$ cat src/rtl/mips_pkg.sv
// Shared MIPS definitions: mult/div op encodings, unit state and control flags.
package mips_pkg;

  localparam int unsigned MD_WIDTH = 32;

  typedef enum logic [1:0] {
    MD_MULT  = 2'b00,
    MD_MULTU = 2'b01,
    MD_DIV   = 2'b10,
    MD_DIVU  = 2'b11
  } md_op_t;

  typedef enum logic [1:0] {
    MD_IDLE   = 2'b00,
    MD_RUN    = 2'b01,
    MD_FINISH = 2'b10
  } md_state_t;

  // Per-operation flags captured at start and consumed at FINISH.
  typedef struct packed {
    logic is_div;
    logic res_neg;
    logic rem_neg;
    logic div0;
  } md_ctl_t;

endpackage

$ cat src/rtl/md_abs_fixup.sv
// Conditional two's-complement negate: absolute value at start, sign fixup at finish.
module md_abs_fixup #(
  parameter int unsigned W = 32
) (
  input  logic [W-1:0] val_i,
  input  logic         neg_i,
  output logic [W-1:0] res_c_o
);

  assign res_c_o = neg_i ? (W'(0) - val_i) : val_i;

endmodule

$ cat src/rtl/mult_div_unit.sv
// Iterative MULT/MULTU/DIV/DIVU unit owning HI/LO; one shift-add or
// restoring shift-subtract step per cycle, result after WIDTH+1 edges.
module mult_div_unit
  import mips_pkg::*;
#(
  parameter int unsigned WIDTH = MD_WIDTH
) (
  input  logic             clk_i,
  input  logic             reset_i,
  input  logic             start_i,
  input  logic [1:0]       op_i,
  input  logic [WIDTH-1:0] a_i,
  input  logic [WIDTH-1:0] b_i,
  input  logic             hi_we_i,
  input  logic             lo_we_i,
  input  logic [WIDTH-1:0] wdata_i,
  output logic             busy_o,
  output logic             done_o,
  output logic [WIDTH-1:0] hi_o,
  output logic [WIDTH-1:0] lo_o
);

  localparam int unsigned CNT_W = $clog2(WIDTH) + 1;
  localparam int unsigned DW    = 2 * WIDTH;

  md_state_t        state_q, state_d;
  md_ctl_t          ctl_q, ctl_d;
  logic [DW-1:0]    acc_q, acc_d;
  logic [WIDTH-1:0] opnd_q, opnd_d;
  logic [CNT_W-1:0] cnt_q, cnt_d;
  logic [WIDTH-1:0] hi_q, hi_d, lo_q, lo_d;
  logic             busy_q, busy_d, done_q, done_d;

  logic             signed_op;
  logic [DW-1:0]    fix_a_val, fix_a_res;
  logic             fix_a_neg;
  logic [WIDTH-1:0] fix_b_val, fix_b_res;
  logic             fix_b_neg;
  logic [WIDTH:0]   mul_sum, div_diff;

  assign signed_op = (op_i == MD_MULT) || (op_i == MD_DIV);

  // Multiply step adds the multiplicand into the upper half; divide step trial-subtracts.
  assign mul_sum  = {1'b0, acc_q[DW-1:WIDTH]} + (acc_q[0] ? {1'b0, opnd_q} : {(WIDTH+1){1'b0}});
  assign div_diff = acc_q[DW-1:WIDTH-1] - {1'b0, opnd_q};

  // Wide instance: |a| at start, product or quotient negation at finish.
  md_abs_fixup #(.W(DW)) u_fix_a (
    .val_i   (fix_a_val),
    .neg_i   (fix_a_neg),
    .res_c_o (fix_a_res)
  );

  // Narrow instance: |b| at start, remainder negation at finish.
  md_abs_fixup #(.W(WIDTH)) u_fix_b (
    .val_i   (fix_b_val),
    .neg_i   (fix_b_neg),
    .res_c_o (fix_b_res)
  );

  always_comb begin
    state_d   = state_q;
    ctl_d     = ctl_q;
    acc_d     = acc_q;
    opnd_d    = opnd_q;
    cnt_d     = cnt_q;
    hi_d      = hi_q;
    lo_d      = lo_q;
    busy_d    = busy_q;
    done_d    = 1'b0;
    fix_a_val = {{WIDTH{a_i[WIDTH-1]}}, a_i};
    fix_a_neg = signed_op & a_i[WIDTH-1];
    fix_b_val = b_i;
    fix_b_neg = signed_op & b_i[WIDTH-1];

    unique case (state_q)
      MD_IDLE: begin
        if (hi_we_i) hi_d = wdata_i;
        if (lo_we_i) lo_d = wdata_i;
        if (start_i) begin
          ctl_d.is_div  = op_i[1];
          ctl_d.res_neg = signed_op & (a_i[WIDTH-1] ^ b_i[WIDTH-1]);
          ctl_d.rem_neg = signed_op & a_i[WIDTH-1];
          ctl_d.div0    = op_i[1] & (b_i == '0);
          acc_d   = {{WIDTH{1'b0}}, (op_i[1] ? fix_a_res[WIDTH-1:0] : fix_b_res)};
          opnd_d  = op_i[1] ? fix_b_res : fix_a_res[WIDTH-1:0];
          cnt_d   = '0;
          busy_d  = 1'b1;
          state_d = MD_RUN;
        end
      end
      MD_RUN: begin
        if (ctl_q.is_div) begin
          if (!div_diff[WIDTH]) acc_d = {div_diff[WIDTH-1:0], acc_q[WIDTH-2:0], 1'b1};
          else                  acc_d = {acc_q[DW-2:0], 1'b0};
        end else begin
          acc_d = {mul_sum, acc_q[WIDTH-1:1]};
        end
        cnt_d = cnt_q + CNT_W'(1);
        if (cnt_q == CNT_W'(WIDTH - 1)) state_d = MD_FINISH;
      end
      MD_FINISH: begin
        fix_a_val = ctl_q.is_div ? {{WIDTH{1'b0}}, acc_q[WIDTH-1:0]} : acc_q;
        fix_a_neg = ctl_q.res_neg;
        fix_b_val = acc_q[DW-1:WIDTH];
        fix_b_neg = ctl_q.rem_neg;
        if (ctl_q.is_div) begin
          // Divide by zero leaves |a| as remainder, so HI reproduces a after fixup.
          lo_d = ctl_q.div0 ? {WIDTH{1'b1}} : fix_a_res[WIDTH-1:0];
          hi_d = fix_b_res;
        end else begin
          hi_d = fix_a_res[DW-1:WIDTH];
          lo_d = fix_a_res[WIDTH-1:0];
        end
        done_d  = 1'b1;
        busy_d  = 1'b0;
        state_d = MD_IDLE;
      end
      default: begin
        busy_d  = 1'b0;
        state_d = MD_IDLE;
      end
    endcase
  end

  always_ff @(posedge clk_i) begin
    if (reset_i) begin
      state_q <= MD_IDLE;
      ctl_q   <= '0;
      acc_q   <= '0;
      opnd_q  <= '0;
      cnt_q   <= '0;
      hi_q    <= '0;
      lo_q    <= '0;
      busy_q  <= 1'b0;
      done_q  <= 1'b0;
    end else begin
      state_q <= state_d;
      ctl_q   <= ctl_d;
      acc_q   <= acc_d;
      opnd_q  <= opnd_d;
      cnt_q   <= cnt_d;
      hi_q    <= hi_d;
      lo_q    <= lo_d;
      busy_q  <= busy_d;
      done_q  <= done_d;
    end
  end

  assign busy_o = busy_q;
  assign done_o = done_q;
  assign hi_o   = hi_q;
  assign lo_o   = lo_q;

endmodule

$ cat config.mk
export PLATFORM = asap7
export DESIGN_NAME = mult_div_unit
export DESIGN_NICKNAME = d
export VERILOG_FILES = /design/src/rtl/mips_pkg.sv /design/src/rtl/md_abs_fixup.sv /design/src/rtl/mult_div_unit.sv
export SDC_FILE = /design/constraint.sdc
export NUM_CORES = 1
export LEC_CHECK = 0
export BUFFER_PORTS_ARGS = -buffer_cell BUFx2_ASAP7_75t_R
export CELL_PAD_IN_SITES_DETAIL_PLACEMENT = 1
export CELL_PAD_IN_SITES_GLOBAL_PLACEMENT = 2
export CORE_ASPECT_RATIO = 1.1
export CORE_UTILIZATION = 43
export CORNER = WC
export CTS_BUF_LIST = BUFx8_ASAP7_75t_R
export CTS_CLUSTER_DIAMETER = 25
export CTS_CLUSTER_SIZE = 30
export DETAILED_ROUTE_END_ITERATION = 8
export PLACE_DENSITY_LB_ADDON = 0.1
export REMOVE_ABC_BUFFERS = 1
export SETUP_SLACK_MARGIN = 20.0
export SYNTH_ARGS = -nofsm -noshare
export SYNTH_HDL_FRONTEND = slang
export SYNTH_HIERARCHICAL = 1
export SYNTH_MINIMUM_KEEP_SIZE = 0
export SYNTH_SLANG_ARGS = --single-unit
$ cat constraint.sdc
# times in ps, capacitances in fF
create_clock -name clk_i -period 2570 [get_ports clk_i]
set_input_delay 257 -clock clk_i [delete_from_list [all_inputs] [get_ports clk_i]]
set_output_delay 257 -clock clk_i [all_outputs]
set_load 5 [all_outputs]
=== Word-level counts from Yosys, hierarchy flattened ===
Cells that the tools add are included.

* Input port bits: 103
* Memories: 0
* Output and inout bits: 66
* ROM bits: 0
* Bits in latches: 0
* Bits in registers: 174
* Word-level logic and storage cells: 72
* RAM bits: 0

* Multipliers: 0
* Reduce and logical (&&, ||, !) cells: 12
* Muxes and demuxes: 29
* Order comparisons: 0
* Divide/modulo/power cells: 0
* Add/sub/neg operators: 5
* Shift operators: 0
* Equality and inequality tests: 8
* Bitwise gates (word level): 6

{| class="wikitable"
|+ Operators by type and width
! kind !! count
|-
| 64-bit 2-to-1 mux || 6
|-
| 32-bit 2-to-1 mux || 10
|-
| 32-bit case mux with 2 select lines || 2
|-
| 64-bit case mux with 2 select lines || 1
|-
| 1-bit by 64-bit subtractor with 64-bit output, first input constant || 1
|-
| 32-bit by 32-bit adder with 33-bit output || 1
|-
| 33-bit by 32-bit subtractor with 33-bit output || 1
|-
| 32-bit logical NOT || 1
|-
| 1-bit by 32-bit subtractor with 32-bit output, first input constant || 1
|-
| 6-bit case mux with 2 select lines || 1
|-
| 2-bit AND reduction || 6
|-
| 2-bit != test, second input constant || 4
|-
| 6-bit by 1-bit adder with 6-bit output, second input constant || 1
|-
| 6-bit by 5-bit == test with 1-bit output, second input constant || 1
|-
| 6-bit 2-to-1 mux || 1
|-
| 1-bit AND || 4
|-
| 2-bit == test, second input constant || 2
|-
| 2-bit logical NOT || 2
|-
| 1-bit 2-to-1 mux || 4
|-
| 2-bit 2-to-1 mux || 2
|-
| 2-bit case mux with 2 select lines || 1
|-
| 2-bit nonzero test || 2
|-
| 2-bit by 1-bit == test with 1-bit output, second input constant || 1
|-
| 1-bit case mux with 2 select lines || 1
|-
| 3 further kinds || 3
|}

=== Depth between registers and ports, before layout ===
Gate-level depths: netlist of the first run.

* Depth after elaboration: 8
* Mapped depth: 19
* Gate-level depth less buffers: 14

=== Modules after synthesis ===
Netlist of the first run, hierarchy kept.

{| class="wikitable"
|+ Modules (own cells, without submodules)
! module !! cells an instance !! times used !! area an instance (sq um)
|-
| mult_div_unit || 2413 || 1 || 269.147
|-
| md_abs_fixup at u_fix_a || 241 || 1 || 28.635
|-
| md_abs_fixup at u_fix_b || 104 || 1 || 13.428
|}

=== Least setup slack after synthesis of the first run ===
Ideal clock, no wire load.

* Path kind: input to register
* Start: in a_i[31]
* End: reg hi_q[30], in the netlist hi_o[30]
* Stages: 16
* Path buffers: 3
* Required time: 2561.5 ps
* Arrival: 967.0 ps
* Path slack: 1594.5 ps
* Path through: INVx1 -> AO21x1 -> BUFx2 -> BUFx2 -> OAI21x1 -> OR4x1 -> OR5x1 -> OR5x1 -> OA21x2 -> XOR2x1 -> AND2x2 -> AO21x1 -> AND2x2 -> AO21x1 -> OA211x2 -> BUFx2

* Longest elaborated chain between the ends: 5
* Elaborated cells between the ends (all ways): 7
* Classes of those cells: add/sub (1); mux (5); bitwise (1)

{| class="wikitable"
|+ RTL lines
! what !! RTL line !! RTL
|-
| start, declared || mult_div_unit.sv:12 || <nowiki>input logic [WIDTH-1:0] a_i,</nowiki>
|-
| 64-bit 2-to-1 mux || mult_div_unit.sv:76 || <nowiki>unique case (state_q)</nowiki>
|-
| net fix_a_val[39] || mult_div_unit.sv:35 || <nowiki>logic [DW-1:0] fix_a_val, fix_a_res;</nowiki>
|-
| 1-bit by 64-bit subtractor with 64-bit output || md_abs_fixup.sv:10 || <nowiki>assign res_c_o = neg_i ? (W'(0) - val_i) : val_i;</nowiki>
|-
| 64-bit 2-to-1 mux || md_abs_fixup.sv:10 ||
|-
| net fix_a_res[62] || mult_div_unit.sv:35 ||
|-
| 32-bit 2-to-1 mux || mult_div_unit.sv:107 || <nowiki>if (ctl_q.is_div) begin</nowiki>
|-
| 32-bit case mux with 2 select lines || mult_div_unit.sv:76 ||
|-
| end signal, assigned || mult_div_unit.sv:143 || <nowiki>hi_q <= hi_d;</nowiki>
|-
| end, declared || mult_div_unit.sv:31 || <nowiki>logic [WIDTH-1:0] hi_q, hi_d, lo_q, lo_d;</nowiki>
|}

The timed path passes the listed nets, and every way through them passes these cells.
A chain may end at the register's enable or synchronous reset.

=== Final worst setup path of the first run ===
* Start: reg state_q[1]
* End: reg hi_q[18], in the netlist hi_o[18]

* Longest elaborated chain between the ends: 6
* Elaborated cells between the ends (all ways): 15
* Classes of those cells: add/sub (2); eq/ne (2); mux (8); reduce/logical (3)

{| class="wikitable"
|+ RTL lines
! what !! RTL line !! RTL
|-
| start, declared || mult_div_unit.sv:26 || <nowiki>md_state_t state_q, state_d;</nowiki>
|-
| start signal, assigned || mult_div_unit.sv:138 || <nowiki>state_q <= state_d;</nowiki>
|-
| 2-bit == test || mult_div_unit.sv:76 ||
|-
| 64-bit 2-to-1 mux || mult_div_unit.sv:76 ||
|-
| net fix_a_val[1] || mult_div_unit.sv:35 ||
|-
| 1-bit by 64-bit subtractor with 64-bit output || md_abs_fixup.sv:10 ||
|-
| 64-bit 2-to-1 mux || md_abs_fixup.sv:10 ||
|-
| net fix_a_res[50] || mult_div_unit.sv:35 ||
|-
| 32-bit 2-to-1 mux || mult_div_unit.sv:107 ||
|-
| 32-bit case mux with 2 select lines || mult_div_unit.sv:76 ||
|}

The timed path passes the listed nets, and every way through them passes these cells.

==> results of run 1 <==
through the flow:
step	hold slack, ps	cells	utilization (%)	instance area, sq um	setup WS, ps
floorplan	87.2	2453	-	287	780
global placement	91.0	2927	43.3	311	1407
detailed placement	93.1	2927	43.3	311	1403
CTS	94.2	2959	43.9	315	1396
global route	98.3	2959	43.9	315	1346
finish	93.5	2959	43.9	315	1367
power by group through the flow:
stage	clock network (mW)	registers [mW]	logic (mW)
after floorplan	0	0.0813	0.0774
after global placement	0	0.0807	0.0958
after detailed placement	0	0.0808	0.0962
after CTS	0.0491	0.0786	0.0966
after global routing	0.0510	0.0792	0.101
final	0.0485	0.0787	0.0973
final cells by class:
type | instances | area (sq um) | share of cell area [%]
flip-flops and latches | 174 | 50.8 | 16.1
well taps | 261 | 7.61 | 2.41
inverters | 240 | 10.7 | 3.41
repair buffers | 213 | 16.1 | 5.10
clock inverters | 13 | 1.11 | 0.351
multi-input cells | 2039 | 226 | 71.6
clock buffers | 19 | 3.32 | 1.05
cell usage after synthesis, drive strengths merged, types with 3 or more instances:
cell type | number | area [sq um]
AND2 | 181 | 15.9
AND3 | 119 | 10.4
AND4 | 19 | 1.94
AND5 | 9 | 1.05
AO21 | 303 | 26.5
AO211 | 5 | 1.17
AO22 | 12 | 1.59
AO221 | 50 | 7.30
AO222 | 8 | 1.40
AO32 | 24 | 2.80
AOI21 | 24 | 2.80
AOI211 | 41 | 7.17
AOI221 | 3 | 0.612
BUF | 305 | 24.3
DFFHQN | 174 | 50.7
INV | 240 | 10.6
MAJ | 23 | 3.02
NAND2 | 201 | 17.6
NAND3 | 4 | 0.642
NOR2 | 86 | 7.52
NOR3 | 13 | 2.08
OA21 | 107 | 10.9
OA211 | 152 | 17.7
OA22 | 4 | 0.583
OA31 | 23 | 5.03
OA33 | 8 | 1.17
OAI21 | 76 | 8.86
OAI22 | 6 | 0.875
OR2 | 62 | 5.54
OR3 | 93 | 8.14
OR4 | 90 | 9.30
OR5 | 45 | 5.28
XNOR2 | 163 | 26.4
XOR2 | 75 | 12.2
cell families (layout without fill, tap and decap cells):
| kind of cell | Yosys count | after routing | share of synthesized area (%) |
|---|---|---|---|
| and+or+nand+nor | 922 | 922 | 27.5 |
| AOI/OAI and AO/OA | 854 | 854 | 31.5 |
| buffers and inverters | 545 | 485 | 11.2 |
| xor gates and xnor gates | 238 | 238 | 12.4 |
| DFF | 174 | 174 | 16.3 |
| adders and majority gates | 25 | 25 | 1.10 |
registers in the layout, indices dropped and copies added (netlist names):
signal,count
busy_o,1
hi_o,32
done_o,1
lo_o,32
acc_q,64
opnd_q,32
cnt_q,6
ctl_q,4
state_q,2
per-layer routing:
layer / vias up / track usage [%]
M7: - / 0
M6: 0 / 0
M5: 0 / 2.80
M4: 181 / 2.62
M3: 1578 / 31.1
M2: 15200 / 34.0
M1: 9482 / -
critical path: stages, from the launching register on:
cell                  delay [ps]
DFFHQNx1_ASAP7_75t_R         128
INVx3_ASAP7_75t_R            115
BUFx2_ASAP7_75t_R            112
NAND2x1_ASAP7_75t_R           32
BUFx5_ASAP7_75t_R             86
NAND2x1_ASAP7_75t_R           57
OAI21x1_ASAP7_75t_R           41
OR5x2_ASAP7_75t_R            109
OR4x1_ASAP7_75t_R            102
OR4x2_ASAP7_75t_R             99
OA21x2_ASAP7_75t_R            46
XOR2x1_ASAP7_75t_R            37
AND2x2_ASAP7_75t_R            35
AO21x1_ASAP7_75t_R            34
AND2x2_ASAP7_75t_R            31
AO21x1_ASAP7_75t_R            33
OA211x2_ASAP7_75t_R           48
cells in the final DEF (no fill, tap or decap), drive strengths merged, types with 23 or more instances in the layout:
cell type,Yosys,final
AO21,303,303
INV,240,253
BUF,305,232
NAND2,201,201
AND2,181,181
DFFHQN,174,174
XNOR2,163,163
OA211,152,152
AND3,119,119
OA21,107,107
OR3,93,93
OR4,90,90
NOR2,86,86
OAI21,76,76
XOR2,75,75
OR2,62,62
AO221,50,50
OR5,45,45
AOI211,41,41
AOI21,24,24
AO32,24,24
MAJ,23,23
OA31,23,23
worst paths after layout:
path,end,cells past startpoint
min reg2reg,ctl_q[1]$_SDFFE_PP0P_,1
min,ctl_q[1]$_SDFFE_PP0P_,1
max reg2reg,hi_o[18]$_SDFFE_PP0P_,16
max,hi_o[18]$_SDFFE_PP0P_,16
==> results_tabular.tex, run 1 <==
\begin{tabular}{lr}
\hline
Metric & Value \\
\hline
\multicolumn{2}{l}{\textbf{Layout}} \\
N\_diodes & 0 \\
Nets@finish & 2790 \\
Number of inserted filler cells in the final layout & 4968 \\
Synthesis-to-layout area growth & 1.31\% \\
Fraction of final layout cells with drive strength greater than 1 & 39.2\% \\
\multicolumn{2}{l}{\textbf{Detailed routing}} \\
Final wirelength & 10500 microns \\
Number of remaining DRC errors & 0 \\
Vias post-DR & 26400 \\
Detailed-routing iteration count for the pre-antenna-repair pass & 4 \\
Routed wl M4 & 739 microns \\
Post-DRT Antenna Nets & 0 \\
M2 Wirelength & 4130 microns \\
Average detailed-routed wire length per instance & 3.53 microns \\
M3 wire length & 5340 microns \\
Detailed router's first-iteration violation count & 631 \\
Via-per-instance ratio & 8.93 \\
Highest routed layer & M5 \\
\multicolumn{2}{l}{\textbf{Clock network}} \\
Clock net sink count & 174 \\
Hold\_buf cts & 0 \\
CTS tree & done \\
CTS clock-pin slew for the worst setup and hold paths & 30 ps \\
Clk buf depth & 2 \\
Post-CTS setup buffers & 0 \\
Number of instances resized during post-cts repair & 0 \\
H-tree level count & 4 \\
Total CTS buffers & 17 \\
Clock latency on the worst-skew pair & 105 ps \\
CTS Root Buffer Type & BUFx8\_ASAP7\_75t\_R \\
\multicolumn{2}{l}{\textbf{Synthesis}} \\
Number of distinct library cells after synthesis & 57 \\
Flops \& latches, synth & 174 \\
Per-instance average area after synthesis & 0.113 sq um \\
Share of synthesized registers carrying an async set or reset & 0\% \\
Main flop type after synthesis & DFFHQNx1\_ASAP7\_75t\_R \\
Synthesized cell area & 311 sq um \\
Share of synthesized area occupied by flip-flops and latches & 16.3\% \\
Warning count from the yosys run & 34 \\
Synth Instances & 2758 \\
\multicolumn{2}{l}{\textbf{Global route}} \\
Vias in the first global route & 23700 \\
Total congestion overflow after global routing & 0 \\
GR Util All Layers & 14.6\% \\
Maximum number of pins on one net before global-route repair & 86 \\
Wire length of the first global-routing pass & 14900 microns \\
\multicolumn{2}{l}{\textbf{Worst setup path}} \\
Nature of the critical path startpoint & register \\
Maximum fanout along the worst path & 77 \\
Capturing element type of the critical path & register \\
Worst reg2reg setup slack & 1367 ps \\
Setup CP Type & register to register \\
Worst setup startpoint & state\_q[1]\$\_SDFFE\_PP0P\_ \\
Worst endpoint data arrival time & 1299 ps \\
Start of the worst register-to-register path & state\_q[1]\$\_SDFFE\_PP0P\_ \\
Required time at the endpoint of the critical path & 2666 ps \\
\multicolumn{2}{l}{\textbf{STA}} \\
Setup repair after global routing missed its margin & false \\
Total negative setup slack & 0 ps \\
Setup clock skew after layout & 8.88 ps \\
Total of endpoints with negative setup slack in the final report & 0 \\
Fin crit period & 1203 ps \\
Number of hold-slack violations in the final timing report & 0 \\
Relative max-transition margin & 11.0\% \\
Least-Margin Pin Slew & 285 ps \\
Share of the clock period used by the worst path after layout & 46.8\% \\
Final Max Tran Viols & 0 \\
Fmax & 831 MHz \\
\multicolumn{2}{l}{\textbf{Floorplan}} \\
\# IOs & 169 \\
Effective utilization at floorplan & 43.3\% \\
Std-Cell Rows & 104 \\
Die outline width & 27.7 microns \\
Core box area & 719 sq um \\
Full die area & 835 sq um \\
Die Ht & 30.2 microns \\
\multicolumn{2}{l}{\textbf{Placement}} \\
Final weighted congestion of routability-driven global placement & 0.627 \\
Final HPWL from detailed placement & 7930 microns \\
Number of port buffers & 168 \\
\multicolumn{2}{l}{\textbf{Run status}} \\
Outcome & complete, no violations \\
\multicolumn{2}{l}{\textbf{Power}} \\
Total chip power & 0.225 mW \\
Switching power & 0.0848 mW \\
Portion of total power attributed to the clock network & 21.6\% \\
PD cells & 712 nW/um\^{}2 \\
Int Power & 0.136 mW \\
Worst vdd ir & 0.298 mV \\
Share of total power in combinational logic & 43.3\% \\
Leakage power & 3840 nW \\
Sequential Power Share & 35.1\% \\
Switching share of power & 37.8\% \\
\multicolumn{2}{l}{\textbf{Worst hold path}} \\
Type of the tightest min-delay check & register to register \\
Hold\_sp & ctl\_q[1]\$\_SDFFE\_PP0P\_ \\
\multicolumn{2}{l}{\textbf{Flow run}} \\
Max-Cap Viols & 0 \\
\hline
\end{tabular}
No activity file was read; power rests on OpenSTA's default activity.
==> run 2: changes to the inputs <==
- ABC_AREA: unset -> 1
- CORE_UTILIZATION: 43 -> 36
- clock period: 2570 -> 1000 ps (I/O delays scaled with it)
==> results_tabular.tex, run 2 <==
\begin{tabular}{lr}
\hline
Metric & Value \\
\hline
\multicolumn{2}{l}{\textbf{Clock network}} \\
Total CTS buffers & 17 (unchanged) \\
CTS tree & done (unchanged) \\
Number of instances resized during post-cts repair & 0 (unchanged) \\
Clock net sink count & 174 (unchanged) \\
Clock latency on the worst-skew pair & 110 ps (was 105 ps) \\
CTS Root Buffer Type & BUFx8\_ASAP7\_75t\_R (unchanged) \\
Clk buf depth & 2 (unchanged) \\
Post-CTS setup buffers & 0 (unchanged) \\
CTS clock-pin slew for the worst setup and hold paths & 34 ps (was 30 ps) \\
H-tree level count & 4 (unchanged) \\
Hold\_buf cts & 0 (unchanged) \\
\multicolumn{2}{l}{\textbf{Worst setup path}} \\
Nature of the critical path startpoint & register (unchanged) \\
Max incr delay on CP & 110 ps (was 128 ps) \\
Setup CP Type & register to register (unchanged) \\
Top Family by Delay on Critical Path & buffers and inverters (was simple AND/OR/NAND/NOR gates) \\
Cell chain of the critical path & INVx1 > NOR2x1 > INVx4 > BUFx6f > BUFx2 > AO21x1 > NOR2x1 > NAND2x1 > OAI21x1 > NAND3x1 > XOR2x1 > OA21x2 > OA21x2 > NOR2x1 > AOI21x1 (was INVx3 > BUFx2 > NAND2x1 > BUFx5 > NAND2x1 > OAI21x1 > OR5x2 > OR4x1 > OR4x2 > OA21x2 > XOR2x1 > AND2x2 > AO21x1 > AND2x2 > AO21x1 > OA211x2) \\
Dominant cell type by count on the critical path & NOR2x1\_ASAP7\_75t\_R \\
Required time at the endpoint of the critical path & 1082 ps (was 2666 ps) \\
Count of buffering cells on the critical path with inverters included & 4 (was 3) \\
Capturing element type of the critical path & register (unchanged) \\
CP max stage cell & DFFHQNx3\_ASAP7\_75t\_R (was DFFHQNx1\_ASAP7\_75t\_R) \\
Maximum fanout along the worst path & 47 (was 77) \\
Worst endpoint data arrival time & 926 ps (was 1299 ps) \\
\multicolumn{2}{l}{\textbf{Global route}} \\
Wire length of the first global-routing pass & 17300 microns (was 14900 microns) \\
Total congestion overflow after global routing & 0 (unchanged) \\
Vias in the first global route & 27100 (was 23700) \\
Maximum number of pins on one net before global-route repair & 68 (was 86) \\
GR Util All Layers & 13.2\% (was 14.6\%) \\
\multicolumn{2}{l}{\textbf{Worst hold path}} \\
Type of the tightest min-delay check & primary input to register (was register to register) \\
\multicolumn{2}{l}{\textbf{Floorplan}} \\
Die Ht & 34.7 microns (was 30.2 microns) \\
Die outline width & 31.8 microns (was 27.7 microns) \\
Core box area & 962 sq um (was 719 sq um) \\
Full die area & 1100 sq um (was 835 sq um) \\
\# IOs & 169 (unchanged) \\
Effective utilization at floorplan & 36.5\% (was 43.3\%) \\
Std-Cell Rows & 120 (was 104) \\
\multicolumn{2}{l}{\textbf{STA}} \\
Total of endpoints with negative setup slack in the final report & 0 (unchanged) \\
Setup clock skew after layout & 13.0 ps (was 8.88 ps) \\
Least-Margin Pin Slew & 252 ps (was 285 ps) \\
Worst slack on hold paths & 47.5 ps (was 93.5 ps) \\
Share of the clock period used by the worst path after layout & 84.5\% (was 46.8\%) \\
Number of hold-slack violations in the final timing report & 0 (unchanged) \\
Fmax & 1180 MHz (was 831 MHz) \\
Fin crit period & 845 ps (was 1203 ps) \\
Relative max-transition margin & 21.2\% (was 11.0\%) \\
Setup repair after global routing missed its margin & false (unchanged) \\
Final Max Tran Viols & 0 (unchanged) \\
\multicolumn{2}{l}{\textbf{Layout}} \\
Combined area of the multi-input logic cells & 262 sq um (was 226 sq um) \\
N\_diodes & 0 (unchanged) \\
Fraction of final layout cells with drive strength greater than 1 & 28.5\% (was 39.2\%) \\
Synthesis-to-layout area growth & 3.24\% (was 1.31\%) \\
Number of inserted filler cells in the final layout & 6390 (was 4968) \\
Most common cell after layout, fill and taps aside & NAND2x1\_ASAP7\_75t\_R (was AO21x1\_ASAP7\_75t\_R) \\
Register area & 50.8 sq um (unchanged) \\
Top library cells by usage in the layout, fill and taps aside & NAND2x1\_ASAP7\_75t\_R, INVx1\_ASAP7\_75t\_R, NOR2x1\_ASAP7\_75t\_R (was AO21x1\_ASAP7\_75t\_R, INVx1\_ASAP7\_75t\_R, NAND2x1\_ASAP7\_75t\_R) \\
Flip-flop count of the largest register, all copies and words added & 64 (unchanged) \\
Reg with most FFs & acc\_q (unchanged) \\
Nets@finish & 3447 (was 2790) \\
\multicolumn{2}{l}{\textbf{Synthesis}} \\
Share of synthesized cell area in and, or, nand and nor gates & 32.3\% (was 27.5\%) \\
Leading cell types by total area after synthesis & DFFHQNx1\_ASAP7\_75t\_R, NAND2x1\_ASAP7\_75t\_R, OA21x2\_ASAP7\_75t\_R, NOR2x1\_ASAP7\_75t\_R, OAI21x1\_ASAP7\_75t\_R (was DFFHQNx1\_ASAP7\_75t\_R, AO21x1\_ASAP7\_75t\_R, XNOR2x2\_ASAP7\_75t\_R, BUFx2\_ASAP7\_75t\_R, OA211x2\_ASAP7\_75t\_R) \\
Main flop type after synthesis & DFFHQNx1\_ASAP7\_75t\_R (unchanged) \\
Fraction of the mapped netlist area in adder cells & 0.154\% (was 1.10\%) \\
Most common cell in the synthesized netlist & INVx1\_ASAP7\_75t\_R (was AO21x1\_ASAP7\_75t\_R) \\
Fraction of post-synthesis cell area in the top cell type by area & 14.5\% (was 16.3\%) \\
Synth Instances & 3341 (was 2758) \\
Cell type with the largest total area after synthesis & DFFHQNx1\_ASAP7\_75t\_R (unchanged) \\
Synthesized cell area & 351 sq um (was 311 sq um) \\
Number of distinct library cells after synthesis & 40 (was 57) \\
Per-instance average area after synthesis & 0.105 sq um (was 0.113 sq um) \\
Share of synthesized area occupied by flip-flops and latches & 14.5\% (was 16.3\%) \\
Xor and xnor fraction of the mapped netlist area & 7.02\% (was 12.4\%) \\
Area fraction in compound gates after synthesis & 35.1\% (was 31.5\%) \\
Share of synthesized registers carrying an async set or reset & 0\% (unchanged) \\
Top cells by instance count after synthesis & INVx1\_ASAP7\_75t\_R, NAND2x1\_ASAP7\_75t\_R, NOR2x1\_ASAP7\_75t\_R (was AO21x1\_ASAP7\_75t\_R, BUFx2\_ASAP7\_75t\_R, INVx1\_ASAP7\_75t\_R) \\
Warning count from the yosys run & 34 (unchanged) \\
Flops \& latches, synth & 174 (unchanged) \\
Largest family of logic cells by synthesized area & compound AO/OA/AOI/OAI gates (unchanged) \\
\multicolumn{2}{l}{\textbf{Power}} \\
Total chip power & 0.652 mW (was 0.225 mW) \\
Leakage power & 4350 nW (was 3840 nW) \\
Worst vdd ir & 0.734 mV (was 0.298 mV) \\
PD cells & 1800 nW/um\^{}2 (was 712 nW/um\^{}2) \\
\multicolumn{2}{l}{\textbf{Detailed routing}} \\
Post-DRT Antenna Nets & 0 (unchanged) \\
Final wirelength & 12200 microns (was 10500 microns) \\
Via-per-instance ratio & 7.85 (was 8.93) \\
Vias post-DR & 28700 (was 26400) \\
Average detailed-routed wire length per instance & 3.33 microns (was 3.53 microns) \\
Number of remaining DRC errors & 0 (unchanged) \\
Detailed-routing iteration count for the pre-antenna-repair pass & 5 (was 4) \\
Detailed router's first-iteration violation count & 412 (was 631) \\
\multicolumn{2}{l}{\textbf{Placement}} \\
Final HPWL from detailed placement & 10000 microns (was 7930 microns) \\
Final weighted congestion of routability-driven global placement & 0.616 (was 0.627) \\
Number of port buffers & 168 (unchanged) \\
\multicolumn{2}{l}{\textbf{Run status}} \\
Outcome & complete, no violations (unchanged) \\
\multicolumn{2}{l}{\textbf{Flow run}} \\
Max-Cap Viols & 0 (unchanged) \\
\hline
\end{tabular}
==> run 2: cell count changes after synthesis, sizes merged, moves of 50 or more <==
cell   delta
NOR2    +335
OA21    +235
NAND2   +234
AOI21   +197
INV     +191
OAI21   +183
OA211   -115
XNOR2   -110
AND2     -93
OR4      -85
BUF      -75
OR2      -59
OR3      -52
AO221    -50
==> run 2: cell families (layout without fill, tap and decap cells) <==
kind of cell    after synthesis  after routing
buf+inv                     661            675
xor+xnor                    153            153
flops                       174            174
compound gates             1165           1165
simple gates               1185           1185
fa+ha+maj                     3              3
==> run 2: cell type report <==
cell class,count,share of cell area [%]
multi-input combinational,2506,72.2
sequential,174,14.0
inverter,431,5.35
timing repair buffer,212,4.49
tap,301,2.42
clock buffer,18,0.869
clock inverter,14,0.652
==> run 2: power by group <==
part           switching (mW)  total [mW]  internal, mW
registers              0.0182       0.200         0.181
logic                   0.192       0.321         0.126
clock network          0.0757       0.132        0.0557
==> run 2: worst paths after layout <==
kind                      startpoint                     end  slack, ps  depth (start not counted)
min reg2reg   acc_q[31]$_SDFFE_PP0P_  acc_q[31]$_SDFFE_PP0P_         87                          1
max reg2reg  state_q[0]$_SDFFE_PP0P_  acc_q[23]$_SDFFE_PP0P_        155                         15
max          state_q[0]$_SDFFE_PP0P_  acc_q[23]$_SDFFE_PP0P_        155                         15
min                      wdata_i[17]   lo_o[17]$_SDFFE_PP0P_         48                          3
==> run 2: worst min-delay path, stage by stage <==
cell	delay (ps)
BUFx2_ASAP7_75t_R	25
AND3x1_ASAP7_75t_R	23
OA21x2_ASAP7_75t_R	34
==> run 2: layer usage <==
layer	global-route usage, %	vias up	wire length [microns]
M1	-	10800	-
M2	28.3	16600	4750
M3	30.0	1108	6520
M4	2.09	188	553
M5	2.78	0	346
M6	0	0	0
M7	0	-	0
==> run 2: stage by stage <==
step | utilization [%] | instance area [sq um] | instances | worst slack (ps) | TNS (ps)
after floorplan | - | 331 | 3111 | -1579 | -176950
after global placement | 37.1 | 357 | 3624 | 180 | 0
after detailed placement | 37.1 | 357 | 3624 | 173 | 0
after CTS | 37.7 | 362 | 3656 | 168 | 0
after global routing | 37.7 | 362 | 3656 | 123 | 0
final | 37.7 | 362 | 3656 | 155 | 0
